`src/rtl/rf_wr_arbiter.sv`:
```
// rf_wr_arbiter: round-robin register-file write arbiter with protected-register drop and saturating contention counter
module rf_wr_arbiter #(
  parameter int N = 8,
  parameter int R = 32,
  parameter int NREQ = 3,
  localparam int A = $clog2(R)
) (
  input  logic                   clk_i,
  input  logic                   rst_i,
  input  logic [NREQ-1:0]        req_valid_i,
  input  logic [NREQ*A-1:0]      req_addr_i,
  input  logic signed [NREQ*N-1:0] req_data_i,
  output logic [NREQ-1:0]        req_ready_o,
  output logic                   wr_en_o,
  output logic [A-1:0]           rd_addr_o,
  output logic signed [N-1:0]    wd_data_o,
  output logic                   drop_o,
  output logic [7:0]             conflict_cnt_o
);
  logic [1:0] ptr, p1, p2, sel;
  logic xfer, multi, prot;
  logic [A-1:0] addr;
  always_comb begin
    p1 = ptr == 2'd2 ? 2'd0 : ptr + 2'd1;
    p2 = ptr == 2'd0 ? 2'd2 : ptr - 2'd1;
    sel = req_valid_i[ptr] ? ptr : req_valid_i[p1] ? p1 : p2;
    xfer = !rst_i && req_valid_i[sel];
    req_ready_o = xfer ? NREQ'(1) << sel : '0;
    addr = req_addr_i[sel*A +: A];
    prot = addr == '0 || addr == A'(30);
    multi = (req_valid_i[0] & req_valid_i[1]) | (req_valid_i[0] & req_valid_i[2]) | (req_valid_i[1] & req_valid_i[2]);
  end
  always_ff @(posedge clk_i or posedge rst_i)
    if (rst_i) begin
      ptr <= '0;
      wr_en_o <= 1'b0;
      drop_o <= 1'b0;
      rd_addr_o <= '0;
      wd_data_o <= '0;
      conflict_cnt_o <= '0;
    end else begin
      if (xfer) begin
        ptr <= sel == 2'd2 ? 2'd0 : sel + 2'd1;
        rd_addr_o <= addr;
        wd_data_o <= req_data_i[sel*N +: N];
      end
      wr_en_o <= xfer && !prot;
      drop_o <= xfer && prot;
      if (multi && conflict_cnt_o != 8'hFF) conflict_cnt_o <= conflict_cnt_o + 8'd1;
    end
endmodule

```
`config.mk`:
```
export PLATFORM = asap7
export DESIGN_NAME = rf_wr_arbiter
export DESIGN_NICKNAME = d
export VERILOG_FILES = /design/src/rtl/rf_wr_arbiter.sv
export SDC_FILE = /design/constraint.sdc
export NUM_CORES = 1
export LEC_CHECK = 0
export ABC_AREA = 1
export BUFFER_PORTS_ARGS = -buffer_cell BUFx3_ASAP7_75t_R
export CORE_ASPECT_RATIO = 0.75
export CORE_MARGIN = 2.5
export CORE_UTILIZATION = 40
export CORNER = BC
export DETAILED_ROUTE_END_ITERATION = 12
export PLACE_DENSITY = 0.71
export SLEW_MARGIN = 10
export SYNTH_ARGS = -nofsm -noshare
export SYNTH_HDL_FRONTEND = slang
export SYNTH_SLANG_ARGS = --single-unit
```
`constraint.sdc`:
```
# times in ps, capacitances in fF
create_clock -name clk_i -period 510 [get_ports clk_i]
set_input_delay 102 -clock clk_i [delete_from_list [all_inputs] [get_ports clk_i]]
set_output_delay 102 -clock clk_i [all_outputs]
set_load 1 [all_outputs]
```
`asap7_excerpts/config.mk`:
```
# Some lines of asap7/config.mk
# The design's config.mk overrides what is set with ?=.
export DONT_USE_CELLS          = *x1p*_ASAP7* *xp*_ASAP7*
export DONT_USE_CELLS          += SDF* ICG*
export IO_PLACER_H             ?= M4
export IO_PLACER_V             ?= M5
export PLACE_DENSITY ?= 0.60
export MIN_ROUTING_LAYER       ?= M2
export MIN_CLK_ROUTING_LAYER   ?= M4
export MAX_ROUTING_LAYER       ?= M7
```
`asap7_excerpts/tech.lef`:
```
# Some lines of asap7/lef/asap7_tech_1x_201209.lef
LAYER M1
  TYPE ROUTING ;
  DIRECTION VERTICAL ;
  PITCH 0.036 ;
  WIDTH 0.018 ;
END M1
LAYER M2
  TYPE ROUTING ;
  DIRECTION HORIZONTAL ;
  WIDTH 0.018 ;
  PITCH 0.045 0.036 ;
END M2
LAYER M3
  TYPE ROUTING ;
  DIRECTION VERTICAL ;
  PITCH 0.036 ;
  WIDTH 0.018 ;
END M3
LAYER M4
  TYPE ROUTING ;
  DIRECTION HORIZONTAL ;
  PITCH 0.048 ;
  WIDTH 0.024 ;
END M4
LAYER M5
  TYPE ROUTING ;
  DIRECTION VERTICAL ;
  PITCH 0.048 ;
  WIDTH 0.024 ;
END M5
LAYER M6
  TYPE ROUTING ;
  DIRECTION HORIZONTAL ;
  PITCH 0.064 ;
  WIDTH 0.032 ;
END M6
LAYER M7
  TYPE ROUTING ;
  DIRECTION VERTICAL ;
  PITCH 0.064 ;
  WIDTH 0.032 ;
  TYPE ROUTING ;
  DIRECTION VERTICAL ;
END M7
# Some lines of asap7/lef/asap7sc7p5t_28_R_1x_220121a.lef
SITE asap7sc7p5t
  CLASS CORE ;
  SIZE 0.054 BY 0.270 ;
END asap7sc7p5t
```
`asap7_excerpts/setRC.tcl`:
```
# Some lines of asap7/setRC.tcl
# Resistance in kohm and capacitance in fF, per um of wire. Final timing uses extracted values instead.
set_layer_rc -layer M2 -resistance 4.62311E-02 -capacitance 1.84542E-01
set_layer_rc -layer M3 -resistance 3.63251E-02 -capacitance 1.53955E-01
set_layer_rc -layer M4 -resistance 2.03083E-02 -capacitance 1.89434E-01
set_layer_rc -layer M5 -resistance 1.93005E-02 -capacitance 1.71593E-01
set_layer_rc -layer M6 -resistance 1.18619E-02 -capacitance 1.76146E-01
set_layer_rc -layer M7 -resistance 1.25311E-02 -capacitance 1.47030E-01
set_wire_rc -signal -resistance 3.23151E-02 -capacitance 1.73323E-01
set_wire_rc -clock -resistance 5.13971E-02 -capacitance 1.44549E-01
```
`asap7_excerpts/cells.lib`:
```
/* An excerpt, not the whole library; the values are those that the flow read. It holds, for a
   selection of cell families, the type with the most total area after synthesis (run 1). Some cells
   of the worst setup path after synthesis (run 1) are included. Delay tables are given for some
   arcs of that path. Further tables are examples, with their first few index points only. All files
   have the units and conditions of the first. Other cells, attributes and tables are omitted. */
/* asap7/lib/NLDM/asap7sc7p5t_AO_RVT_FF_nldm_211120.lib.gz */
library (asap7sc7p5t_AO_RVT_FF_nldm_211120) {
  delay_model : table_lookup;
  capacitive_load_unit (1,ff);
  leakage_power_unit : "1pW";
  time_unit : "1ps";
  voltage_unit : "1V";
  nom_temperature : 0;
  nom_voltage : 0.77;
  operating_conditions (PVT_0P77V_0C) {
    process : 1;
    temperature : 0;
    voltage : 0.77;
  }
  cell (AOI21x1_ASAP7_75t_R) {
    area : 0.11664;
    leakage_power () {
      value : 80.7926;
    }
    pin (Y) {
      direction : output;
      function : "(!A1 * !B) + (!A2 * !B)";
      max_capacitance : 23.04;
    }
    pin (A1) {
      direction : input;
      capacitance : 1.23979;
      rise_capacitance : 1.22328;
      fall_capacitance : 1.23979;
    }
    pin (A2) {
      direction : input;
      capacitance : 1.08977;
      rise_capacitance : 1.08884;
      fall_capacitance : 1.08977;
    }
    pin (B) {
      direction : input;
      capacitance : 1.24162;
      rise_capacitance : 1.24162;
      fall_capacitance : 1.23913;
    }
  }
}
/* asap7/lib/NLDM/asap7sc7p5t_INVBUF_RVT_FF_nldm_220122.lib.gz */
library (asap7sc7p5t_INVBUF_RVT_FF_nldm_211120) {
  lu_table_template (delay_template_7x7_x1) {
    variable_1 : input_net_transition;
    variable_2 : total_output_net_capacitance;
  }
  cell (BUFx2_ASAP7_75t_R) {
    area : 0.0729;
    pin (Y) {
      direction : output;
      function : "A";
      max_capacitance : 92.16;
      timing () {
        related_pin : "A";
        timing_sense : positive_unate;
        timing_type : combinational;
        cell_fall (delay_template_7x7_x1) {
          index_1 ("5, 10, 20, 40, 80, 160, 320");
          index_2 ("1.44, 2.88, 5.76, 11.52, 23.04, 46.08, 92.16");
          values ( \
            "13.3951, 15.6055, 19.421, 26.363, 39.8217, 66.6058, 120.096", \
            "15.033, 17.2451, 21.0313, 27.9712, 41.4448, 68.2199, 121.71", \
            "18.1586, 20.3794, 24.1683, 31.066, 44.5322, 71.325, 124.821", \
            "22.9131, 25.2633, 29.1814, 36.1697, 49.6531, 76.4239, 129.922", \
            "29.5341, 32.0679, 36.0939, 43.2757, 56.7233, 83.4518, 136.725", \
            "38.7051, 41.5085, 45.8997, 53.2235, 66.7106, 93.3994, 146.873", \
            "51.8613, 55.0698, 59.9474, 67.7138, 81.4166, 108.192, 161.789" \
          );
        }
      }
    }
    pin (A) {
      direction : input;
      capacitance : 0.577042;
      rise_capacitance : 0.577042;
      fall_capacitance : 0.576706;
    }
  }
  cell (INVx1_ASAP7_75t_R) {
    area : 0.04374;
    leakage_power () {
      value : 32.6162;
    }
    pin (Y) {
      direction : output;
      function : "!A";
      max_capacitance : 46.08;
    }
    pin (A) {
      direction : input;
      capacitance : 0.683716;
      rise_capacitance : 0.683678;
      fall_capacitance : 0.683716;
    }
  }
}
/* asap7/lib/NLDM/asap7sc7p5t_OA_RVT_FF_nldm_211120.lib.gz */
library (asap7sc7p5t_OA_RVT_FF_nldm_211120) {
  cell (OAI21x1_ASAP7_75t_R) {
    area : 0.11664;
    leakage_power () {
      value : 91.5746;
    }
    pin (Y) {
      direction : output;
      function : "(!A1 * !A2) + (!B)";
      max_capacitance : 46.08;
    }
    pin (A1) {
      direction : input;
      capacitance : 1.23921;
      rise_capacitance : 1.23921;
      fall_capacitance : 1.22492;
    }
    pin (A2) {
      direction : input;
      capacitance : 1.07892;
      rise_capacitance : 1.07761;
      fall_capacitance : 1.07892;
    }
    pin (B) {
      direction : input;
      capacitance : 1.37889;
      rise_capacitance : 1.37827;
      fall_capacitance : 1.37889;
    }
  }
}
/* asap7/lib/NLDM/asap7sc7p5t_SIMPLE_RVT_FF_nldm_211120.lib.gz */
library (asap7sc7p5t_SIMPLE_RVT_FF_nldm_250407) {
  lu_table_template (delay_template_7x7) {
    variable_1 : input_net_transition;
    variable_2 : total_output_net_capacitance;
  }
  cell (NOR2x1_ASAP7_75t_R) {
    area : 0.08748;
    cell_leakage_power : 45.8729;
    leakage_power () {
      value : 45.8729;
    }
    pin (Y) {
      direction : output;
      function : "(!A * !B)";
      max_capacitance : 46.08;
    }
    pin (A) {
      direction : input;
      capacitance : 1.08944;
      rise_capacitance : 1.05275;
      fall_capacitance : 1.08944;
    }
    pin (B) {
      direction : input;
      capacitance : 1.10419;
      rise_capacitance : 1.10419;
      fall_capacitance : 1.10223;
    }
  }
  cell (NOR2x2_ASAP7_75t_R) {
    area : 0.1458;
    pin (Y) {
      direction : output;
      function : "(!A * !B)";
      max_capacitance : 92.16;
      timing () {
        related_pin : "B";
        timing_sense : negative_unate;
        timing_type : combinational;
        cell_fall (delay_template_7x7) {
          index_1 ("5, 10, 20, 40, 80, 160, 320");
          index_2 ("1.44, 2.88, 5.76, 11.52, 23.04, 46.08, 92.16");
          values ( \
            "5.86813, 7.70801, 11.1926, 17.9782, 31.4243, 58.2218, 111.784", \
            "7.20706, 9.18673, 12.7118, 19.545, 33.0224, 59.8424, 113.377", \
            "8.93499, 11.553, 15.7468, 22.679, 36.2024, 63.0602, 116.682", \
            "11.2469, 14.6501, 20.1329, 28.7236, 42.6161, 69.531, 123.135", \
            "14.3224, 18.793, 26.023, 37.358, 54.6758, 82.4575, 136.105", \
            "18.4472, 24.3319, 33.7411, 48.7668, 71.5415, 106.529, 162.142", \
            "23.7494, 31.6237, 44.0818, 63.6772, 93.9787, 140.067, 210.148" \
          );
        }
      }
    }
    pin (A) {
      direction : input;
      capacitance : 2.10831;
      rise_capacitance : 2.03878;
      fall_capacitance : 2.10831;
    }
    pin (B) {
      direction : input;
      capacitance : 2.22658;
      rise_capacitance : 2.22658;
      fall_capacitance : 2.22236;
    }
  }
}
/* asap7/lib/NLDM/asap7sc7p5t_SEQ_RVT_FF_nldm_220123.lib */
library (asap7sc7p5t_SEQ_RVT_FF_nldm_220123) {
  power_lut_template (passive_power_template_7x1) {
    variable_1 : input_transition_time;
  }
  cell (DFFASRHQNx1_ASAP7_75t_R) {
    area : 0.37908;
    leakage_power () {
      value : 190.671;
    }
    pin (QN) {
      direction : output;
      function : "IQN";
      max_capacitance : 46.08;
    }
    pin (CLK) {
      direction : input;
      capacitance : 0.503152;
      rise_capacitance : 0.503152;
      fall_capacitance : 0.502958;
      internal_power () {
        when : "(!D * !RESETN * !SETN * !QN)";
        rise_power (passive_power_template_7x1) {
          index_1 ("5, 10");
          values ( \
            "0.3345, 0.32966" \
          );
        }
      }
    }
    pin (D) {
      direction : input;
      capacitance : 0.623429;
      rise_capacitance : 0.623429;
      fall_capacitance : 0.620511;
    }
    pin (RESETN) {
      direction : input;
      capacitance : 0.802909;
      rise_capacitance : 0.802909;
      fall_capacitance : 0.800303;
    }
    pin (SETN) {
      direction : input;
      capacitance : 1.16446;
      rise_capacitance : 1.16211;
      fall_capacitance : 1.16446;
    }
    ff (IQN,IQNN) {
      clear : "!SETN";
      clocked_on : "CLK";
      next_state : "!D";
      preset : "!RESETN";
    }
  }
}
```
Word-level counts from Yosys, hierarchy flattened. Cells that the tools add are included.

Register bits after elaboration: 25. Bits of input ports: 44. Output and inout port bits: 26.

$add $sub $neg: 4. Multiply operators: 1. Order comparisons: 3. Eq/ne operators: 4. Shift operators: 3. Muxes and demuxes: 12. Bitwise operators: 5. Reductions and logical operators: 9.

Operators by type and width (count): 24-bit by 6-bit indexed part select with 8-bit output (1); 15-bit by 6-bit indexed part select with 5-bit output (1); 2-bit two-way mux (5); 2-bit by 3-bit less-than comparator with 1-bit output, second input constant (3); 8-bit by 1-bit adder with 8-bit output, second input constant (1); 8-bit inequality test, second input constant (1); 1-bit binary-select mux with 2-bit select (3); 5-bit equality test, second input constant (1); 5-bit zero test (1); 2-bit by 3-bit multiplier with 5-bit output, second input constant (1); 2-bit by 1-bit adder with 2-bit output, second input constant (2); 2-bit equality test, second input constant (2); 1-bit logical AND (4); 1-bit bitwise AND (3); 1-bit two-way mux (3); 3-bit two-way mux (1); 1-bit by 2-bit left shift with 3-bit output, first input constant (1); 1-bit zero test (2); 2-bit zero test (1); 1-bit OR (2); 2-bit by 1-bit subtractor with 2-bit output, second input constant (1); 1-bit logical OR (1).

Longest topological paths before layout. Gate-level depths: netlist (run 1).

Depth after elaboration: 12. Gate-level depth with buffers: 13.

Worst setup path after synthesis (run 1). OpenSTA, ideal clock, no wires.

Path kind: input to output. From: input port req_valid_i[1]. To: output port req_ready_o[0]. Arrival time: 270.1 ps. Required time: 408.0 ps. Path slack: 137.9 ps. Cell stages on the path: 10. Path buffers: 2. Path through: BUFx2 -> NAND3x1 -> OAI21x1 -> NAND2x2 -> NOR2x1 -> AOI211x1 -> NOR2x2 -> INVx4 -> BUFx12f -> NOR2x1.

Longest elaborated chain between the ends: 8.

RTL lines: start, declared (RTL line 10) `input logic [NREQ-1:0] req_valid_i,`; 1-bit binary-select mux with 2-bit select (RTL line 26) `sel = req_valid_i[ptr] ? ptr : req_valid_i[p1] ? p1 : p2;`; 1-bit two-way mux (implied by the code) (RTL line 26); 2-bit two-way mux (2 in a row) (RTL line 26); 1-bit binary-select mux with 2-bit select (RTL line 27) `xfer = !rst_i && req_valid_i[sel];`; 1-bit two-way mux (implied by the code) (RTL line 27); 1-bit logical AND (RTL line 27); 3-bit two-way mux * (RTL line 28) `req_ready_o = xfer ? NREQ'(1) << sel : '0;`; end, declared (RTL line 13) `output logic [NREQ-1:0] req_ready_o,`.

Every way passes the cells marked *; elsewhere a longest branch is shown, timed or not. The select of a mux whose other input is x is not followed.

Final worst setup path (run 1).
From: register ptr[1]. To: output port req_ready_o[2].

Longest elaborated chain between the ends: 10.

RTL lines: start, declared (RTL line 20) `logic [1:0] ptr, p1, p2, sel;`; start signal, assigned (RTL line 43) `ptr <= sel == 2'd2 ? 2'd0 : sel + 2'd1;`; 2-bit by 1-bit adder with 2-bit output / 2-bit equality test (equally long branches) (RTL line 24) `p1 = ptr == 2'd2 ? 2'd0 : ptr + 2'd1;`; 2-bit two-way mux (RTL line 24); 1-bit binary-select mux with 2-bit select (RTL line 26); 1-bit two-way mux (implied by the code) (RTL line 26); 2-bit two-way mux (RTL line 26); 2-bit two-way mux * (RTL line 26); 1-bit binary-select mux with 2-bit select (RTL line 27); 1-bit two-way mux (implied by the code) (RTL line 27); 1-bit logical AND (RTL line 27); 3-bit two-way mux * (RTL line 28).

Marked as above.

Cells and area after synthesis (run 1), for the excerpt's cell types.
Cells by type: DFFASRHQNx1 (count 25, total area 9.477 um^2); AOI21x1 (count 27, total area 3.149 um^2); NOR2x1 (count 31, total area 2.712 um^2); OAI21x1 (count 16, total area 1.866 um^2); INVx1 (count 42, total area 1.837 um^2); NOR2x2 (count 3, total area 0.437 um^2); BUFx2 (count 4, total area 0.292 um^2); other types (18) (count 79, total area 9.010 um^2); all cells (count 227, total area 28.781 um^2).

Slew, load and delay along the worst setup path after synthesis (run 1). OpenSTA, ideal clock, no wires.

Path kind: input to output. Arrival at the input port: 102.0 ps.

Arc by arc: BUFx2 (pins A->Y, edge in and out fall->fall, input slew 0.0 ps, output load 5.19 fF, arc delay 17.1 ps, output arrival 119.1 ps); NAND3x1 (pins C->Y, edge in and out fall->rise, input slew 15.9 ps, output load 1.38 fF, arc delay 16.4 ps, output arrival 135.5 ps); OAI21x1 (pins B->Y, edge in and out rise->fall, input slew 19.5 ps, output load 7.67 fF, arc delay 24.8 ps, output arrival 160.3 ps); NAND2x2 (pins B->Y, edge in and out fall->rise, input slew 39.2 ps, output load 5.06 fF, arc delay 21.3 ps, output arrival 181.6 ps); NOR2x1 (pins B->Y, edge in and out rise->fall, input slew 25.2 ps, output load 1.06 fF, arc delay 10.7 ps, output arrival 192.4 ps); AOI211x1 (pins C->Y, edge in and out fall->rise, input slew 13.1 ps, output load 2.23 fF, arc delay 16.7 ps, output arrival 209.1 ps); NOR2x2 (pins B->Y, edge in and out rise->fall, input slew 30.6 ps, output load 8.33 fF, arc delay 21.5 ps, output arrival 230.6 ps); INVx4 (pins A->Y, edge in and out fall->rise, input slew 27.3 ps, output load 5.01 fF, arc delay 11.8 ps, output arrival 242.5 ps); BUFx12f (pins A->Y, edge in and out rise->rise, input slew 14.3 ps, output load 20.20 fF, arc delay 18.6 ps, output arrival 261.1 ps); NOR2x1 (pins B->Y, edge in and out rise->fall, input slew 15.6 ps, output load 1.00 fF, arc delay 9.0 ps, output arrival 270.1 ps).

Arrival time: 270.1 ps. Required time: 408.0 ps. Path slack: 137.9 ps.

==> impl_metrics.csv, run 1 <==
group,metric,value,unit
status,status,"finished, final reports clean",
sta,min_period,427,ps
clocking,cts.clk_slew.worst_paths,30,ps
floorplanning,dieWidth,14.8,um
worst_setup_path,worstSetupPathType,"register to output pin",
clocking,cts-root-buf,"BUFx2",
sta,setup_viol,0,
worst_setup_path,crit_required,408,ps
worst_setup_path,r2r_start,"ptr[1]",
synth,synth_common_cells,"INVx1, NOR2x1, AOI21x1",
detailed_routing,drt-pass1-iter-count,2,
synth,synthCells,227,
cells_and_area,syn_to_final_growth,27.0,%
pwr,p_leak,18.8,nW
synth,async_reset_ff_share,100,%
synth,synth_top_area_share,32.9,%
detailed_routing,antenna_left,0,
synth,synth_top_area_cell,"DFFASRHQNx1",
detailed_routing,post_drt_wl_per_cell,1.75,um
synth,syn_area,28.8,sq um
floorplanning,core,68.2,sq um
sta,fin_skew,2.95,ps
synth,synth_seq_cells,25,
worst_setup_path,start_kind,"register",
worst_setup_path,crit_path_start,"ptr[1]",
clocking,clock_latency,37,ps
synth,synthFlopType,"DFFASRHQNx1",
hold_path,hold_path_class,"register to register",
sta,fmax,2340,MHz
sta,max_slew_margin,50.5,%
detailed_routing,wirelength,644,um
worst_setup_path,crit_arrival,325,ps
pwr,total_power,0.630,mW
clocking,numCtsBuffers,3,
global_route,grtUsageTotal,4.44,%
clocking,post_cts_resized,0,
worst_setup_path,rrSetupSlack,168,ps
clocking,cts_tree,"built",
cells_and_area,insertedDiodeCount,0,
synth,syn_avg_cell_area,0.127,sq um
global_route,grt_pass1_vias,1985,
floorplanning,die_h,12.3,um
sta,rsz0062_at_grt,"no",
cells_and_area,fillers,399,
sta,finalHoldViolations,0,
sta,tightest_slew,158,ps
global_route,grt_first_pass_wirelength,1020,um
clocking,cts.htree.levels,1,
worst_setup_path,r2r_cells,10,
global_route,grt_overflow,0,
sta,hold_ws,37.4,ps
floorplanning,dieArea,183,sq um
cells_and_area,fin_util,53.5,%
synth,synth_area_leaders,"DFFASRHQNx1, AOI21x1, NOR2x1",
worst_setup_path,cp-endpoint,"req_ready_o[2]",
sta,fin_crit_sh,83.8,%
floorplanning,io_pins,70,
worst_setup_path,crit_path_end_kind,"output pin",
worst_setup_path,rr_endpoint,"wd_data_o[1]",
worst_setup_path,critPathMaxFanout,16,
pwr,power_density,17300,nW/um^2
floorplanning,rows,26,
pwr,vdd_ir_drop_max,3.99,mV
placement,io_buffer_count,69,
clocking,cts.sinks,25,
clocking,clk_path_buf_depth,2,
clocking,postCtsHoldBufs,0,
cells_and_area,drive_gt1_share,38.1,%
global_route,grt_max_degree,26,
flow_run,drv_cap,0,
sta,drv_slew,0,
synth,ys_types,25,
placement,gp_congestion,0.531,
synth,seq_area_frac_synth,32.9,%
detailed_routing,num_vias,2056,
detailed_routing,drc,0,
floorplanning,initial_core_util,42.2,%
placement,dp_hpwl,562,um
synth,yosysWarnings,1,
detailed_routing,avgViaCountPerCell,5.60,
clocking,cts_setup_buffers,0,
sta,fin_tns_setup,0,ps
cells_and_area,fin_nets,360,
synth,synth_most_common_cell,"INVx1",
detailed_routing,drt_iter0_drc,47,
[cell type report]
type                    instances  area (sq um)  share of cell area [%]
well taps                      52          1.52                    4.15
tie cells                      25          1.09                    2.99
multi-input cells             146          15.9                    43.6
repair buffers                 70          6.12                    16.8
flip-flops and latches         25          9.48                    25.9
clock buffers                   4         0.292                   0.798
inverters                      45          2.10                    5.75
[flip-flops by register name, indices dropped and copies added, names as in the netlist]
register and flops:
wd_data_o 8, ptr 2, rd_addr_o 5, drop_o 1, wr_en_o 1, conflict_cnt_o 8
[power breakdown]
part | internal (mW) | switching (mW)
Combinational | 0.199 | 0.250
Sequential | 0.119 | 0.0291
Clock | 0.0106 | 0.0225
[placed cells by master, fill, tap and decap left out, types with 4 or more instances in the layout]
master       synthesis  routed
AO21x1               9       9
TIEHIx1              1      25
BUFx2                4       4
XOR2x2               7       7
NOR2x1              31      31
INVx1               42      42
BUFx3                1      70
DFFASRHQNx1         25      25
OAI21x1             16      16
OA21x2              16      16
NAND2x1             13      13
AOI21x1             27      27
NAND2x2             10      10
[cells by family (layout without fill, tap and decap cells)]
kind of cell               Yosys count  after routing  synth area share (%)
buffers and inverters               55            119                  11.6
adders and majority gates            1              1                 0.456
other                                1             25                 0.152
DFF                                 25             25                  32.9
and+or+nand+nor                     68             68                  24.1
AOI/OAI and AO/OA                   70             70                  27.0
xor gates and xnor gates             7              7                  3.90
[critical path, cell delays in order, from the launching register on]
cell         delay, ps
DFFASRHQNx1         76
INVx4               21
NOR2x1              15
INVx1               10
AOI21x1             10
OAI21x1             55
AOI211x1            29
NOR2x2              34
AND2x2              20
BUFx3               13
[through the flow]
stage / cells / area, sq um / setup WS [ps]
after global placement: 363 / 36.2 / 97.4
final: 367 / 36.5 / 82.8
after global routing: 367 / 36.5 / 65.4
after floorplan: 251 / 29.8 / 138
after CTS: 367 / 36.5 / 80.2
after detailed placement: 363 / 36.2 / 94.2
[worst min path at each step]
stage / startpoint / to / cells past startpoint
after floorplan: conflict_cnt_o[7] / conflict_cnt_o[7] / 1
after global placement: conflict_cnt_o[7] / conflict_cnt_o[7] / 1
after detailed placement: conflict_cnt_o[7] / conflict_cnt_o[7] / 1
after CTS: conflict_cnt_o[7] / conflict_cnt_o[7] / 1
after global routing: conflict_cnt_o[7] / conflict_cnt_o[7] / 1
final: conflict_cnt_o[7] / conflict_cnt_o[7] / 1
[layer usage]
metal | share of wire [%] | wire length, um | track usage (%) | up-vias
M1 | - | - | - | 853
M2 | 38 | 247 | 9.25 | 1053
M3 | 39 | 251 | 7.09 | 114
M4 | 15 | 96 | 3.37 | 36
M5 | 7.6 | 49 | 2.39 | 0
M6 | 0 | 0 | 0 | 0
M7 | 0 | 0 | 0 | -
Note: power is estimated with default switching activity, not from simulation.
==> run 2: changes to the inputs <==
Settings changed: ABC_AREA 1 to 0, PLACE_DENSITY 0.71 to 0.73.
Clock period 510 ps to 440 ps, I/O delays scaled along.
==> run 2 against run 1 <==
Effect of this change:
- register-to-register slack improved by 12 ps
- worst setup slack better by 25 ps
- hold slack gained 3.4 ps
- first-iteration DRC count grew 53%
- non-clock buffer count is 1 lower
- combinational power decreased by 43%
- critical path type unchanged
- total power fell by 29%
- synthesized area down 18%
- critical path depth decreased by 4
- highest routed layer unchanged
- wire length is 2.0% lower
==> impl_metrics.csv, run 2 <==
group,metric,value,unit
cells_and_area,most-common-layout-cells,"BUFx3, INVx1, DFFASRHQNx1, TIEHIx1, AND2x2",
synth,synth_top_area_cell,"DFFASRHQNx1",
detailed_routing,wirelength,631,um
sta,drv_slew,0,
sta,rsz0062_at_grt,"no",
placement,gp_congestion,0.535,
clocking,postCtsHoldBufs,0,
sta,setup_viol,0,
cells_and_area,drive_gt1_share,43.8,%
synth,seq_area_frac_synth,40.0,%
cells_and_area,fin_nets,312,
detailed_routing,post_drt_wl_per_cell,2.02,um
cells_and_area,fillers,317,
worst_setup_path,critPathMaxFanout,20,
synth,yosysWarnings,1,
clocking,clk_path_buf_depth,2,
worst_setup_path,crit_path_end_kind,"output pin",
worst_setup_path,crit_path_start,"ptr[0]",
clocking,numCtsBuffers,3,
pwr,clockPowerShare,8.8,%
placement,dp_hpwl,534,um
clocking,cts.clk_slew.worst_paths,34,ps
detailed_routing,num_vias,1990,
sta,tightest_slew,150,ps
cells_and_area,final_common_cell,"BUFx3",
detailed_routing,drt-m2-wl,206,um
clocking,cts-root-buf,"BUFx2",
clocking,post_cts_resized,0,
global_route,grt_max_degree,26,
hold_path,hold_depth,1,
worst_setup_path,r2r_start,"ptr[0]",
flow_run,drv_cap,0,
pwr,vdd_ir_drop_max,4.18,mV
cells_and_area,seq_area,9.48,sq um
sta,layout_setup_ws,108,ps
cells_and_area,insertedDiodeCount,0,
global_route,grt_overflow,0,
floorplanning,dieArea,162,sq um
detailed_routing,dr_wl_m3,252,um
worst_setup_path,crit_required,352,ps
floorplanning,io_pins,70,
pwr,power_density,14100,nW/um^2
synth,synth_most_common_cell,"INVx1",
placement,place_area,31.4,sq um
placement,io_buffer_count,69,
sta,fin_tns_setup,0,ps
worst_setup_path,rr_endpoint,"rd_addr_o[3]",
hold_path,hold_path_class,"register to register",
cells_and_area,reg_top3,"conflict_cnt_o (8), wd_data_o (8), rd_addr_o (5)",
clocking,cts.sinks,25,
synth,synthCells,179,
worst_setup_path,worstSetupPathType,"register to output pin",
floorplanning,die_h,11.7,um
synth,synth_seq_cells,25,
global_route,grt_first_pass_wirelength,955,um
detailed_routing,avgViaCountPerCell,6.36,
sta,fmax,3010,MHz
detailed_routing,antenna_left,0,
global_route,grt_pass1_vias,1863,
synth,synth_common_cells,"INVx1, DFFASRHQNx1, AND2x2",
pwr,total_power,0.447,mW
global_route,grtUsageTotal,4.63,%
floorplanning,rows,23,
clocking,cts_tree,"built",
pwr,p_int,0.278,mW
synth,syn_avg_cell_area,0.132,sq um
floorplanning,initial_core_util,43.4,%
cells_and_area,fin_area,31.7,sq um
cells_and_area,fin_util,58.0,%
pwr,p_leak,16.6,nW
placement,dp_slack,122,ps
sta,min_period,332,ps
pwr,pwr-share-seq,34.3,%
detailed_routing,drt-pass1-iter-count,4,
sta,max_slew_margin,53.3,%
detailed_routing,drc,0,
pwr,p_comb_share,56.9,%
worst_setup_path,start_kind,"register",
synth,synth_area_leaders,"DFFASRHQNx1, AO221x1, AND2x2",
clocking,clock_latency,39,ps
worst_setup_path,rrSetupSlack,180,ps
worst_setup_path,crit_arrival,244,ps
sta,fin_skew,4.08,ps
detailed_routing,drt_iter0_drc,72,
floorplanning,dieWidth,13.9,um
synth,ys_types,33,
synth,synth_top_area_share,40.0,%
floorplanning,core,54.7,sq um
cells_and_area,syn_to_final_growth,33.8,%
detailed_routing,m4_length,85,um
pwr,switching_share,37.8,%
pwr,p_switching,0.169,mW
synth,synthFlopType,"DFFASRHQNx1",
sta,finalHoldViolations,0,
hold_path,min_to,"conflict_cnt_o[7]",
cells_and_area,multi_input_area,12.1,sq um
sta,fin_crit_sh,75.4,%
status,status,"finished, final reports clean",
clocking,cts.htree.levels,1,
synth,async_reset_ff_share,100,%
clocking,cts_setup_buffers,0,
synth,syn_area,23.7,sq um
hold_path,min_from,"conflict_cnt_o[7]",
worst_setup_path,r2r_cells,6,
run 2: cell count changes after synthesis, moves of 4 or more:
cell / previous run / this run
AOI21x1: 27 / 5
OR4x1: 0 / 4
NAND2x1: 13 / 3
INVx1: 42 / 29
AO21x1: 9 / 14
NAND2x2: 10 / 0
AO221x1: 0 / 13
BUFx6f: 4 / 0
OAI21x1: 16 / 2
NOR2x1: 31 / 3
XOR2x2: 7 / 0
AND2x2: 3 / 18
OR3x1: 0 / 13
OA21x2: 16 / 12
run 2: layout make-up:
class	count	area share (%)
tie	25	3.45
multi-input combinational	113	38.1
tap	46	4.23
timing repair buffer	69	19.0
inverter	31	4.37
sequential	25	29.9
clock buffer	3	0.689
clock inverter	1	0.276
run 2: how the worst max path moves through the flow:
stage	endpoint	slack, ps	cells after the start
detailed placement	req_ready_o[0]	122	7
global placement	req_ready_o[0]	124	7
global route	req_ready_o[0]	97	5
finish	req_ready_o[0]	108	5
floorplan	req_ready_o[0]	155	6
CTS	req_ready_o[0]	109	5
run 2: logic make-up after synthesis:
| kind of cell | synth area share (%) |
|---|---|
| adder cells (fa/ha/maj) | 0.554 |
| AO/OA/AOI/OAI | 25.7 |
| other | 0.185 |
| AND/OR/NAND/NOR | 21.9 |
| XOR/XNOR | 2.83 |
| flip-flops | 40.0 |
| buffers and inverters | 8.86 |
run 2: power groups by stage:
stage | registers (mW) | clock network (mW) | logic (mW)
finish | 0.153 | 0.0395 | 0.254
global route | 0.155 | 0.0427 | 0.268
CTS | 0.153 | 0.0401 | 0.257
detailed placement | 0.156 | 0 | 0.257
global placement | 0.156 | 0 | 0.255
floorplan | 0.153 | 0 | 0.184
run 2: critical path, cell delays in order, from the launching register on:
cell         delay (ps)
DFFASRHQNx1          63
INVx1                20
AO21x1               21
AOI21x1              47
AND3x1               34
BUFx3                15
run 2: through the flow:
| step | instances | hold WS, ps |
|---|---|---|
| after global routing | 313 | 41.8 |
| after CTS | 313 | 40.7 |
| after floorplan | 203 | 37.8 |
| after detailed placement | 309 | 39.8 |
| after global placement | 309 | 39.8 |
| final | 313 | 40.8 |
run 2: routing by layer:
| layer | track usage, % | share of wire (%) |
|---|---|---|
| M2 | 8.86 | 33 |
| M3 | 7.81 | 40 |
| M4 | 2.93 | 13 |
| M5 | 3.50 | 14 |
| M6 | 0 | 0 |
| M7 | 0 | 0 |
